--- config.mk ---
export PLATFORM = asap7
export DESIGN_NAME = prefetch_unit
export DESIGN_NICKNAME = d
export VERILOG_FILES = /design/src/rtl/yarp_pkg.sv /design/src/rtl/prefetch_fifo.sv /design/src/rtl/prefetch_unit.sv
export SDC_FILE = /design/constraint.sdc
export NUM_CORES = 1
export LEC_CHECK = 0
export BUFFER_PORTS_ARGS = -buffer_cell BUFx2_ASAP7_75t_R
export CAP_MARGIN = 15
export CELL_PAD_IN_SITES_DETAIL_PLACEMENT = 1
export CELL_PAD_IN_SITES_GLOBAL_PLACEMENT = 1
export CORE_ASPECT_RATIO = 1.5
export CORE_MARGIN = 1.5
export CORE_UTILIZATION = 32
export CORNER = TC
export DETAILED_ROUTE_END_ITERATION = 12
export MAX_ROUTING_LAYER = M5
export PLACE_DENSITY_LB_ADDON = 0.08
export SLEW_MARGIN = 20
export SYNTH_ARGS = -nofsm -noshare
export SYNTH_HDL_FRONTEND = slang
export SYNTH_SLANG_ARGS = --single-unit
--- constraint.sdc ---
# times in ps, capacitances in fF
create_clock -name clk -period 340 [get_ports clk]
set_clock_uncertainty 10 [all_clocks]
set_input_delay 68 -clock clk [delete_from_list [all_inputs] [get_ports clk]]
set_output_delay 68 -clock clk [all_outputs]
set_load 1 [all_outputs]
--- src/rtl/yarp_pkg.sv ---
// Shared types and constants for the instruction fetch front-end.
package yarp_pkg;

    localparam int unsigned PF_XLEN     = 32;
    localparam int unsigned INSTR_BYTES = 4;

    typedef enum logic [1:0] {
        PF_RESET_WAIT = 2'd0,
        PF_RUN        = 2'd1,
        PF_HALT       = 2'd2
    } pf_state_e;

    typedef struct packed {
        logic [PF_XLEN-1:0] pc;
        logic [31:0]        instr;
    } fetch_entry_t;

endpackage

--- src/rtl/prefetch_fifo.sv ---
// Synchronous prefetch FIFO with flush. Same-cycle push and pop are
// legal at any occupancy, including full.
module prefetch_fifo
    import yarp_pkg::*;
#(
    parameter int unsigned WIDTH = 64,
    parameter int unsigned DEPTH = 4
) (
    input  logic                       clk,
    input  logic                       reset,
    input  logic                       i_push,
    input  logic [WIDTH-1:0]           i_wdata,
    input  logic                       i_pop,
    input  logic                       i_flush,
    output logic [WIDTH-1:0]           o_rdata,
    output logic [$clog2(DEPTH+1)-1:0] o_count,
    output logic                       o_empty,
    output logic                       o_full
);

    localparam int unsigned AW = $clog2(DEPTH);
    localparam int unsigned CW = $clog2(DEPTH+1);
    localparam logic [CW-1:0] FULL_C = CW'(DEPTH);

    logic [WIDTH-1:0] r_mem [DEPTH];
    logic [AW-1:0]    r_wptr;
    logic [AW-1:0]    r_rptr;
    logic [CW-1:0]    r_count;
    logic             w_do_push;
    logic             w_do_pop;

    assign o_empty   = (r_count == '0);
    assign o_full    = (r_count == FULL_C);
    assign o_count   = r_count;
    assign o_rdata   = r_mem[r_rptr];
    assign w_do_pop  = i_pop && !o_empty;
    // a pop in the same cycle frees the slot the push lands in
    assign w_do_push = i_push && (!o_full || w_do_pop);

    // storage array; contents are only meaningful below the count
    always_ff @(posedge clk) begin
        if (w_do_push) begin
            r_mem[r_wptr] <= i_wdata;
        end
    end

    // pointers and occupancy, cleared by reset or flush
    always_ff @(posedge clk) begin
        if (reset || i_flush) begin
            r_wptr  <= '0;
            r_rptr  <= '0;
            r_count <= '0;
        end else begin
            if (w_do_push) begin
                r_wptr <= r_wptr + AW'(1);
            end
            if (w_do_pop) begin
                r_rptr <= r_rptr + AW'(1);
            end
            case ({w_do_push, w_do_pop})
                2'b10:   r_count <= r_count + CW'(1);
                2'b01:   r_count <= r_count - CW'(1);
                default: r_count <= r_count;
            endcase
        end
    end

endmodule

--- src/rtl/prefetch_unit.sv ---
// Instruction prefetch front-end: keeps up to MAX_OUTSTANDING requests in
// flight, buffers in-order responses in a DEPTH-entry FIFO and hands
// {pc, instr} to decode. Redirect flushes and discards stale responses.
// Optional macro PREFETCH_MISALIGN_EN: misaligned redirect halts fetch and
// raises a sticky fetch_misaligned_o until reset or an aligned redirect.
module prefetch_unit
    import yarp_pkg::*;
#(
    parameter int unsigned     XLEN            = 32,
    parameter int unsigned     DEPTH           = 4,
    parameter int unsigned     MAX_OUTSTANDING = 2,
    parameter logic [XLEN-1:0] RESET_PC        = XLEN'(32'h1000)
) (
    input  logic            clk,
    input  logic            reset,
    output logic            instr_mem_req_o,
    output logic [XLEN-1:0] instr_mem_addr_o,
    input  logic            instr_mem_gnt_i,
    input  logic            instr_mem_rvalid_i,
    input  logic [31:0]     instr_mem_rdata_i,
    input  logic            redirect_i,
    input  logic [XLEN-1:0] redirect_pc_i,
    output logic            instr_valid_o,
    output logic [31:0]     instr_o,
    output logic [XLEN-1:0] instr_pc_o,
    input  logic            instr_ready_i
`ifdef PREFETCH_MISALIGN_EN
    ,
    output logic            fetch_misaligned_o
`endif
);

    localparam int unsigned CW  = $clog2(DEPTH+1);
    localparam int unsigned CW1 = CW + 1;
    localparam int unsigned FW  = XLEN + 32;
    localparam logic [CW-1:0]   MAX_OUT_C = CW'(MAX_OUTSTANDING);
    localparam logic [CW:0]     DEPTH_C   = CW1'(DEPTH);
    localparam logic [XLEN-1:0] STEP_C    = XLEN'(INSTR_BYTES);

    pf_state_e       r_state;
    logic [XLEN-1:0] r_fetch_pc;
    logic [XLEN-1:0] r_resp_pc;
    logic [CW-1:0]   r_outstanding;
    logic [CW-1:0]   r_discard;

    logic [CW-1:0]   w_fifo_count;
    logic            w_fifo_empty;
    logic            w_fifo_full;
    logic [FW-1:0]   w_fifo_rdata;
    logic [CW:0]     w_inflight;
    logic            w_req;
    logic            w_grant;
    logic            w_rv;
    logic            w_push;
    logic            w_pop;
    logic [CW-1:0]   w_out_next;
    logic [XLEN-1:0] w_redir_pc;

`ifdef PREFETCH_MISALIGN_EN
    logic            r_misaligned;
    logic            w_redir_misaligned;

    assign w_redir_misaligned = |redirect_pc_i[1:0];
    assign fetch_misaligned_o = r_misaligned;
`else
    logic            w_unused_lsbs;

    assign w_unused_lsbs = ^redirect_pc_i[1:0];
`endif

    assign w_inflight = {1'b0, r_outstanding} + {1'b0, w_fifo_count};
    assign w_req      = (r_state == PF_RUN) && (r_outstanding < MAX_OUT_C) &&
                        (w_inflight < DEPTH_C) && !redirect_i;
    assign w_grant    = w_req && instr_mem_gnt_i;
    // a response with nothing outstanding cannot be ours
    assign w_rv       = instr_mem_rvalid_i && (r_outstanding != '0);
    assign w_out_next = r_outstanding + {{(CW-1){1'b0}}, w_grant}
                                      - {{(CW-1){1'b0}}, w_rv};
    assign w_push     = w_rv && !redirect_i && (r_discard == '0);
    assign w_pop      = instr_valid_o && instr_ready_i && !redirect_i;
    assign w_redir_pc = {redirect_pc_i[XLEN-1:2], 2'b00};

    assign instr_mem_req_o  = w_req;
    assign instr_mem_addr_o = r_fetch_pc;
    assign instr_valid_o    = !w_fifo_empty;
    assign instr_o          = instr_valid_o ? w_fifo_rdata[31:0] : '0;
    assign instr_pc_o       = instr_valid_o ? w_fifo_rdata[FW-1:32] : '0;

    prefetch_fifo #(
        .WIDTH (FW),
        .DEPTH (DEPTH)
    ) u_fifo (
        .clk     (clk),
        .reset   (reset),
        .i_push  (w_push),
        .i_wdata ({r_resp_pc, instr_mem_rdata_i}),
        .i_pop   (w_pop),
        .i_flush (redirect_i),
        .o_rdata (w_fifo_rdata),
        .o_count (w_fifo_count),
        .o_empty (w_fifo_empty),
        .o_full  (w_fifo_full)
    );

    // fetch control: state, PCs, outstanding and discard counters
    always_ff @(posedge clk) begin
        if (reset) begin
            r_state       <= PF_RESET_WAIT;
            r_fetch_pc    <= RESET_PC;
            r_resp_pc     <= RESET_PC;
            r_outstanding <= '0;
            r_discard     <= '0;
`ifdef PREFETCH_MISALIGN_EN
            r_misaligned  <= 1'b0;
`endif
        end else begin
            r_outstanding <= w_out_next;
            if (redirect_i) begin
                r_fetch_pc <= w_redir_pc;
                r_resp_pc  <= w_redir_pc;
                // everything still owed after this edge belongs to the old stream
                r_discard  <= w_out_next;
`ifdef PREFETCH_MISALIGN_EN
                if (w_redir_misaligned) begin
                    r_state      <= PF_HALT;
                    r_misaligned <= 1'b1;
                end else begin
                    r_state      <= PF_RUN;
                    r_misaligned <= 1'b0;
                end
`else
                r_state    <= PF_RUN;
`endif
            end else begin
                if (w_grant) begin
                    r_fetch_pc <= r_fetch_pc + STEP_C;
                end
                if (w_rv) begin
                    if (r_discard != '0) begin
                        r_discard <= r_discard - CW'(1);
                    end else begin
                        r_resp_pc <= r_resp_pc + STEP_C;
                    end
                end
                if (r_state == PF_RESET_WAIT) begin
                    r_state <= PF_RUN;
                end
            end
        end
    end

    // the credit rule must keep a push from ever meeting a full FIFO without a pop
    assert property (@(posedge clk) disable iff (reset)
        !(w_push && w_fifo_full && !w_pop));

endmodule

==> results.md, run 1 <==
* Slew headroom at 71.8%
* WP data required at 262 ps
* Max cap viols at 0
* Commonest non-fill, non-tap cell in the layout: DFFHQNx1
* Failing checks: setup timing
* Psw at 1.09 mW
* GP Congestion at 0.613
* Crit-path slowest cell: DFFHQNx2
* Leak at 306 nW
* Pre-CTS setup slack at -28.3 ps
* Clock group share of total power at 23.8%
* CTS root buf: BUFx8
* I/O Buffers at 161
* CTS Buf Count at 20
* Pwr Density at 13,400 nW/um2
* Number of global-route vias before repair at 16,500
* Post-synthesis register bit count at 324
* Syn-to-layout area delta at 21.6%
* HP Class: in2reg
* Die X at 25.1 um
* Drc violations at 0
* Final Max Slew Viols at 0
* Routed len/inst at 2.68 um
* Post-synthesis sequential area ratio at 40.2%
* Yosys cell types at 41
* Ant diodes at 0
* Reg2Reg Launch Point: u_fifo.o_count[0]
* Comb power frac at 28.8%
* Final hold viol count at 0
* Fin worst setup slack at -68.1 ps
* P_int at 2.74 mW
* Rows at 122
* Power, Total at 3.83 mW
* Flop pwr share at 47.5%
* CP Launch Type: register
* Largest net degree at the start of global routing at 45
* WHS at 5.98 ps
* Final period util at 120%
* Most frequent cells in the layout: 321 x DFFHQNx1, 222 x NAND2x1, 187 x OA21x2
* Post-Syn Area at 235 um2
* Proportion of layout cells with a drive suffix above 1 at 44.7%
* Via count at 17,300
* Clk sinks at 324
* Mean Syn Cell Area at 0.125 um2
* Cells after Synth at 1,885
* First-pass GRT wire length at 9300 um
* H-tree depth at 1
* Worst-Skew Late Latency at 93 ps
* HPWL after DPL at 4280 um
* Num ports at 168
* Reg clk slew, reported paths at 18 ps
* CP peak stage delay at 70 ps
* Vias per cell at 7.11
* Worst vdd ir at 8760 uV
* CP Class: reg2out
* Final net count at 2,244
* Crit path cell chain: INVx2 -> BUFx12f -> OA211x2 -> OA21x2 -> BUFx2
* ANT nets after route at 0
* 1st-pass router iterations at 4
* RSZ-0062 raised after global routing: true
* Worst-Margin Slew at 90.2 ps
* Core area at 728 um2
* Crit path DAT at 330 ps
* Drt total wl at 6510 um
* CP max FO at 44
* Congestion Overflow GR at 0
* Crit path time final at 408 ps
* Setup crit end kind: primary output
* Drt first-iter violations at 245
* Inst Count DP at 2,292
* Clk buf depth at 3
* GRT Overall Usage at 10.5%
* Max Fclk at 2450 MHz
* Status: complete, but fails checks
* Overall die height at 36.2 um
* Initial core utilization at 32.3%
* CTS tree: done
* Non-Filler Instances at 2,431
* Switching portion of total power at 28.4%
* HP Start: redirect_pc_i[17]
* Die ar. at 909 um2
* Setup Viol. Count Final at 179
* Yosys warns at 1
[area by class of cell]
type / count / area (um2)
clock buffers: 30 / 7.65
clock inverters: 6 / 0.773
fillers: 4383 / 442
inverters: 185 / 8.19
multi-input cells: 1219 / 123
flip-flops and latches: 324 / 94.5
well taps: 244 / 7.12
tie cells: 4 / 0.175
repair buffers: 418 / 44.0
repair inverters: 1 / 0.0437
[critical path: cells and delay by family, from the launching register on]
kind | cells | cell delay, ps
flops | 1 | 70
compound gates | 2 | 84
buf+inv | 3 | 63
[power by group through the flow]
stage                     registers (mW)  clock network (mW)  logic (mW)
after floorplan                     1.83                   0       0.864
after detailed placement            1.84                   0        1.06
after global routing                1.83               0.958        1.16
after global placement              1.84                   0        1.05
after CTS                           1.81               0.927        1.09
final                               1.82               0.909        1.10
[sequential cells by signal (all words and copies together) (netlist names), named ones only]
register and flops:
instr_mem_addr_o 30, r_discard 3, r_outstanding 3, r_resp_pc 30
r_state 1, u_fifo.o_count 3, u_fifo.r_mem 248, u_fifo.r_rptr 2
u_fifo.r_wptr 2
[what timing repair did]
action                                  4_1_cts  5_1_grt
hold buffers                                 45        0
setup buffers                                13       21
gates resized for setup                      58      101
pin swaps                                    28       23
endpoints found under the setup margin       94      180
cloned                                        9       17
endpoints found under the hold margin        84        0
[routing by layer]
| metal | routed length, um | track usage [%] | vias to the layer above |
|---|---|---|---|
| M2 | 2670 | 17.4 | 9843 |
| M3 | 3430 | 18.4 | 499 |
| M7 | 0 | - | - |
| M6 | 0 | - | 0 |
| M4 | 301 | 1.58 | 90 |
| M5 | 111 | 1.12 | 0 |
| M1 | - | - | 6847 |
[through the flow]
step                util, %  cell area (um2)  TNS (ps)
floorplan                 -              235     -55.8
global placement       35.6              259     -1217
detailed placement     35.6              259     -1488
CTS                    38.1              277     -4174
global route           39.2              285     -7293
finish                 39.2              285     -5371
[worst paths after layout]
kind / end / slack, ps / depth (start not counted)
worst max-delay path: instr_pc_o[24] / -68 / 5
worst min-delay path: r_resp_pc[17] / 6 / 3
worst max register to register: u_fifo.r_mem[3][30] / -31 / 10
worst min register to register: u_fifo.r_mem[1][36] / 44 / 1
[cell families after synthesis]
| logic type | count (synthesis) | synth area share (%) |
|---|---|---|
| xor+xnor | 19 | 1.31 |
| simple gates | 607 | 23.3 |
| buf+inv | 341 | 8.56 |
| other cells | 1 | 0.0186 |
| flops | 324 | 40.2 |
| fa+ha+maj | 2 | 0.143 |
| compound gates | 591 | 26.4 |
[synth_stat cells, drive strengths merged]
cell type	n	area [um2]
BUF	156	12.0
AO32	10	1.17
AO211	1	0.233
OR3	48	4.20
OAI21	14	1.63
AO22	5	0.671
OR2	18	1.57
OA21	187	19.1
FA	1	0.204
NOR3	6	0.962
AND2	122	10.7
NOR2	108	9.51
AND5	5	0.583
INV	185	8.09
OAI22	1	0.146
AND3	24	2.11
AOI21	57	6.65
NAND3	1	0.292
OR4	26	2.67
XOR2	4	0.642
AND4	5	0.525
NAND2	235	20.6
XNOR2	15	2.43
TIELO	1	0.0437
OR5	9	1.05
AO221	4	0.583
AOI221	2	0.408
AO21	168	14.7
DFFHQN	324	94.5
AOI211	4	0.700
OA211	138	16.1
MAJ	1	0.131
Note: power is estimated with default switching activity, not from simulation.
==> run 2, diff against run 1 <==
- SKIP_CTS_REPAIR_TIMING: unset -> 1
==> results.md, run 2 (same netlist as run 1, synthesis figures left out) <==
* Status: complete, but fails checks
* Failing checks: setup timing
* Clk buf depth at 3
* Worst vdd ir at 8780 uV
* Largest net degree at the start of global routing at 77
* Filler cell count at 4,389
* Largest register FFs at 248
* Ant diodes at 0
* First-pass GRT wire length at 9000 um
* CP Launch Type: register
* CP max FO at 34
* Crit path time final at 412 ps
* RSZ-0062 raised after global routing: true
* WL M2 at 2610 um
* Crit path cell chain: BUFx4f -> BUFx16f -> NAND2x1 -> OA211x2 -> OA21x2 -> BUFx2
* Power, Total at 3.80 mW
* Crit path DAT at 334 ps
* DR WL M3 at 3290 um
* Rows at 122
* Die X at 25.1 um
* Via count at 17,100
* Congestion Overflow GR at 0
* GP Congestion at 0.613
* CP peak stage delay at 87 ps
* Setup crit end kind: primary output
* CTS tree: done
* Drt first-iter violations at 252
* 1st-pass router iterations at 5
* ANT nets after route at 0
* Core area at 728 um2
* Pwr Density at 13,600 nW/um2
* Most frequent cells in the layout: 321 x DFFHQNx1, 229 x NAND2x1, 187 x OA21x2
* CTS root buf: BUFx8
* Final period util at 121%
* WP data required at 262 ps
* Num ports at 168
* HP Class: in2reg
* Final Util at 38.5%
* Commonest non-fill, non-tap cell in the layout: DFFHQNx1
* Drt total wl at 6300 um
* Leak at 293 nW
* Number of global-route vias before repair at 16,100
* Slew headroom at 69.8%
* GRT Overall Usage at 10.1%
* WHS at 1.68 ps
* Worst-Skew Late Latency at 93 ps
* M4 WL at 301 um
* H-tree depth at 1
* Reg clk slew, reported paths at 17 ps
* Largest register by flop count: u_fifo.r_mem
* Syn-to-layout area delta at 19.3%
* CP Class: reg2out
* Crit-path slowest cell: DFFHQNx3
* Overall die height at 36.2 um
* Die ar. at 909 um2
* HPWL after DPL at 4280 um
* CTS Buf Count at 20
* Proportion of layout cells with a drive suffix above 1 at 43.4%
* Final Max Slew Viols at 0
* Final net count at 2,223
* Clk sinks at 324
* Setup Viol. Count Final at 242
* Drc violations at 0
* Routed len/inst at 2.61 um
* Worst-Margin Slew at 96.8 ps
* Fin worst setup slack at -72.3 ps
* Initial core utilization at 32.3%
* Final hold viol count at 0
* I/O Buffers at 161
* Max cap viols at 0
* Vias per cell at 7.10
* Max Fclk at 2430 MHz
==> run 2: cell count changes in the layout (fill, tap and decap cells not counted), sizes merged <==
cell,delta
BUF,-21
==> run 2: routing by layer <==
metal,part of all wire (%),GRT usage [%]
M2,41,16.8
M4,4.8,1.60
M7,0,-
M6,0,-
M5,1.6,1.18
M3,52,17.5
==> run 2: report_power, final <==
part	total [mW]	switching (mW)	internal [mW]
logic	1.08	0.442	0.642
registers	1.81	0.201	1.61
clock network	0.909	0.432	0.477
==> run 2: worst max-delay path: cells and delay by family (launching register included) <==
family	cells	cell delay [ps]
compound gates	2	53
buf+inv	3	79
flops	1	87
simple gates	1	15
==> run 2: worst paths after layout <==
| check | start | end | slack, ps | cells past startpoint |
|---|---|---|---|---|
| worst max register to register | u_fifo.o_count[1] | r_discard[1] | -32 | 10 |
| worst min register to register | u_fifo.r_mem[1][39] | u_fifo.r_mem[1][39] | 44 | 1 |
| worst max-delay path | register | instr_pc_o[20] | -72 | 6 |
| worst min-delay path | redirect_pc_i[6] | r_resp_pc[6] | 2 | 4 |
==> run 2: metrics by stage <==
step	setup WS (ps)	TNS [ps]	area, um2	std cells
after floorplan	-25.3	-55.8	235	1888
after CTS	-87.7	-4671	268	2328
after detailed placement	-28.3	-1488	259	2292
final	-72.3	-5977	280	2410
after global routing	-84.9	-8882	280	2410
after global placement	-26.7	-1217	259	2292
==> run 2: area by class of cell <==
type | instances | area (um2) | area share (%)
timing repair inverter | 1 | 0.0437 | 0.0156
inverter | 185 | 8.19 | 2.93
tie | 4 | 0.175 | 0.0625
timing repair buffer | 397 | 40.3 | 14.4
clock buffer | 30 | 7.65 | 2.73
clock inverter | 6 | 0.773 | 0.276
tap | 244 | 7.12 | 2.54
multi-input combinational | 1219 | 121 | 43.3
sequential | 324 | 94.5 | 33.8
==> run 3, diff against run 2 <==
- SETUP_SLACK_MARGIN: unset -> 15.0
==> results.md, run 3 (same netlist as run 1, synthesis figures left out) <==
* Most frequent cells in the layout: 320 x DFFHQNx1, 220 x NAND2x1, 205 x BUFx2
* Overall die height at 36.2 um
* H-tree depth at 1
* Psw at 1.09 mW
* 1st-pass router iterations at 4
* Initial core utilization at 32.3%
* Core area at 728 um2
* Final net count at 2,252
* Max Fclk at 2440 MHz
* Max cap viols at 0
* Die X at 25.1 um
* Crit path time final at 410 ps
* Number of global-route vias before repair at 16,100
* CP max FO at 16
* Syn-to-layout area delta at 23.7%
* Drt first-iter violations at 284
* Num ports at 168
* Worst-Skew Late Latency at 95 ps
* Status: complete, but fails checks
* CTS root buf: BUFx8
* Setup Viol. Count Final at 128
* Crit path DAT at 332 ps
* Routed len/inst at 2.71 um
* Pwr Density at 13,100 nW/um2
* ANT nets after route at 0
* Leak at 320 nW
* RSZ-0062 raised after global routing: true
* Switching portion of total power at 28.5%
* Commonest non-fill, non-tap cell in the layout: DFFHQNx1
* Finished Cell Area at 290 um2
* Ant diodes at 0
* Final Max Slew Viols at 0
* Clock group share of total power at 23.1%
* I/O Buffers at 161
* Rows at 122
* Via count at 17,200
* Drt total wl at 6590 um
* Power, Total at 3.81 mW
* Slew headroom at 65.8%
* Failing checks: setup timing
* P_int at 2.73 mW
* CTS Buf Count at 19
* Worst-Margin Slew at 109 ps
* Final hold viol count at 0
* Largest net degree at the start of global routing at 113
* Placed cell area at 260 um2
* CP Launch Type: register
* GP Congestion at 0.601
* Drc violations at 0
* Final period util at 121%
* Clk sinks at 324
* Comb power frac at 29.0%
* Vias per cell at 7.04
* Pre-CTS setup slack at -20.3 ps
* GRT Overall Usage at 9.97%
* Setup TNS at -4502 ps
* HP Class: in2reg
* Filler cell count at 4,336
* Reg clk slew, reported paths at 17 ps
* Proportion of layout cells with a drive suffix above 1 at 45.7%
* Clk buf depth at 3
* Die ar. at 909 um2
* Largest register by flop count: u_fifo.r_mem
* WL M2 at 2640 um
* WP data required at 262 ps
* DR WL M3 at 3500 um
* CP Class: reg2out
* M4 WL at 327 um
* HPWL after DPL at 4240 um
* Flop pwr share at 47.9%
* First-pass GRT wire length at 8970 um
* Largest register FFs at 248
* CTS tree: done
* Max layer used: M5
* Setup crit end kind: primary output
* Worst vdd ir at 7940 uV
* Fin worst setup slack at -69.8 ps
* Congestion Overflow GR at 0
==> run 3: cell types whose count changed in the layout (fill, tap and decap cells not counted), moves of 6 or more <==
cell and delta:
AND2x2 -37, AND2x4 +37, BUFx3 -24, BUFx12f +23, BUFx2 +20, NOR2x1 -20
NOR2x2 +20, NAND2x1 -9, NAND2x2 +9, BUFx4f +6, BUFx6f +6
==> run 3: layout make-up <==
type / instances / area (um2) / area share, %
flip-flops and latches: 324 / 94.6 / 32.6
tie cells: 4 / 0.175 / 0.0602
clock buffers: 28 / 7.30 / 2.52
multi-input cells: 1219 / 125 / 43.2
repair buffers: 428 / 47.0 / 16.2
inverters: 185 / 8.16 / 2.81
clock inverters: 4 / 0.671 / 0.231
well taps: 244 / 7.12 / 2.45
==> run 3: path summary, 6_finish.rpt <==
check	startpoint	endpoint	slack, ps	cells past startpoint
max	register	instr_o[0]	-70	7
min	redirect_pc_i[6]	r_resp_pc[6]	4	4
max reg2reg	r_outstanding[2]	u_fifo.r_mem[3][7]	-14	9
min reg2reg	u_fifo.r_mem[1][39]	u_fifo.r_mem[1][39]	44	1
==> run 3: critical path, stage by stage (launching register included) <==
cell and delay (ps):
DFFHQNx3 67, BUFx6f 25, BUFx6f 27, BUFx12f 24
NAND2x1 9, OA211x2 35, OA21x2 26, BUFx2 20
==> run 3: stage by stage <==
step                std cells  utilization, %  hold WS (ps)
finish                   2436            39.9          3.63
global route             2436            39.9         0.324
CTS                      2323            36.8         -16.8
detailed placement       2291            35.7          45.1
global placement         2291            35.7          44.5
floorplan                1888               -          43.5
==> run 3: per-layer routing <==
layer	up-vias	track usage, %
M1	6859	-
M2	9708	16.6
M3	505	17.2
M4	83	1.69
M5	0	1.31
M6	0	-
M7	-	-
==> run 3: power by group through the flow <==
stage                     clock (mW)  combinational (mW)  sequential, mW
after floorplan                    0               0.864            1.83
after global placement             0                1.03            1.84
after detailed placement           0                1.04            1.85
after CTS                      0.899                1.05            1.81
after global routing           0.928                1.17            1.84
final                          0.880                1.11            1.83
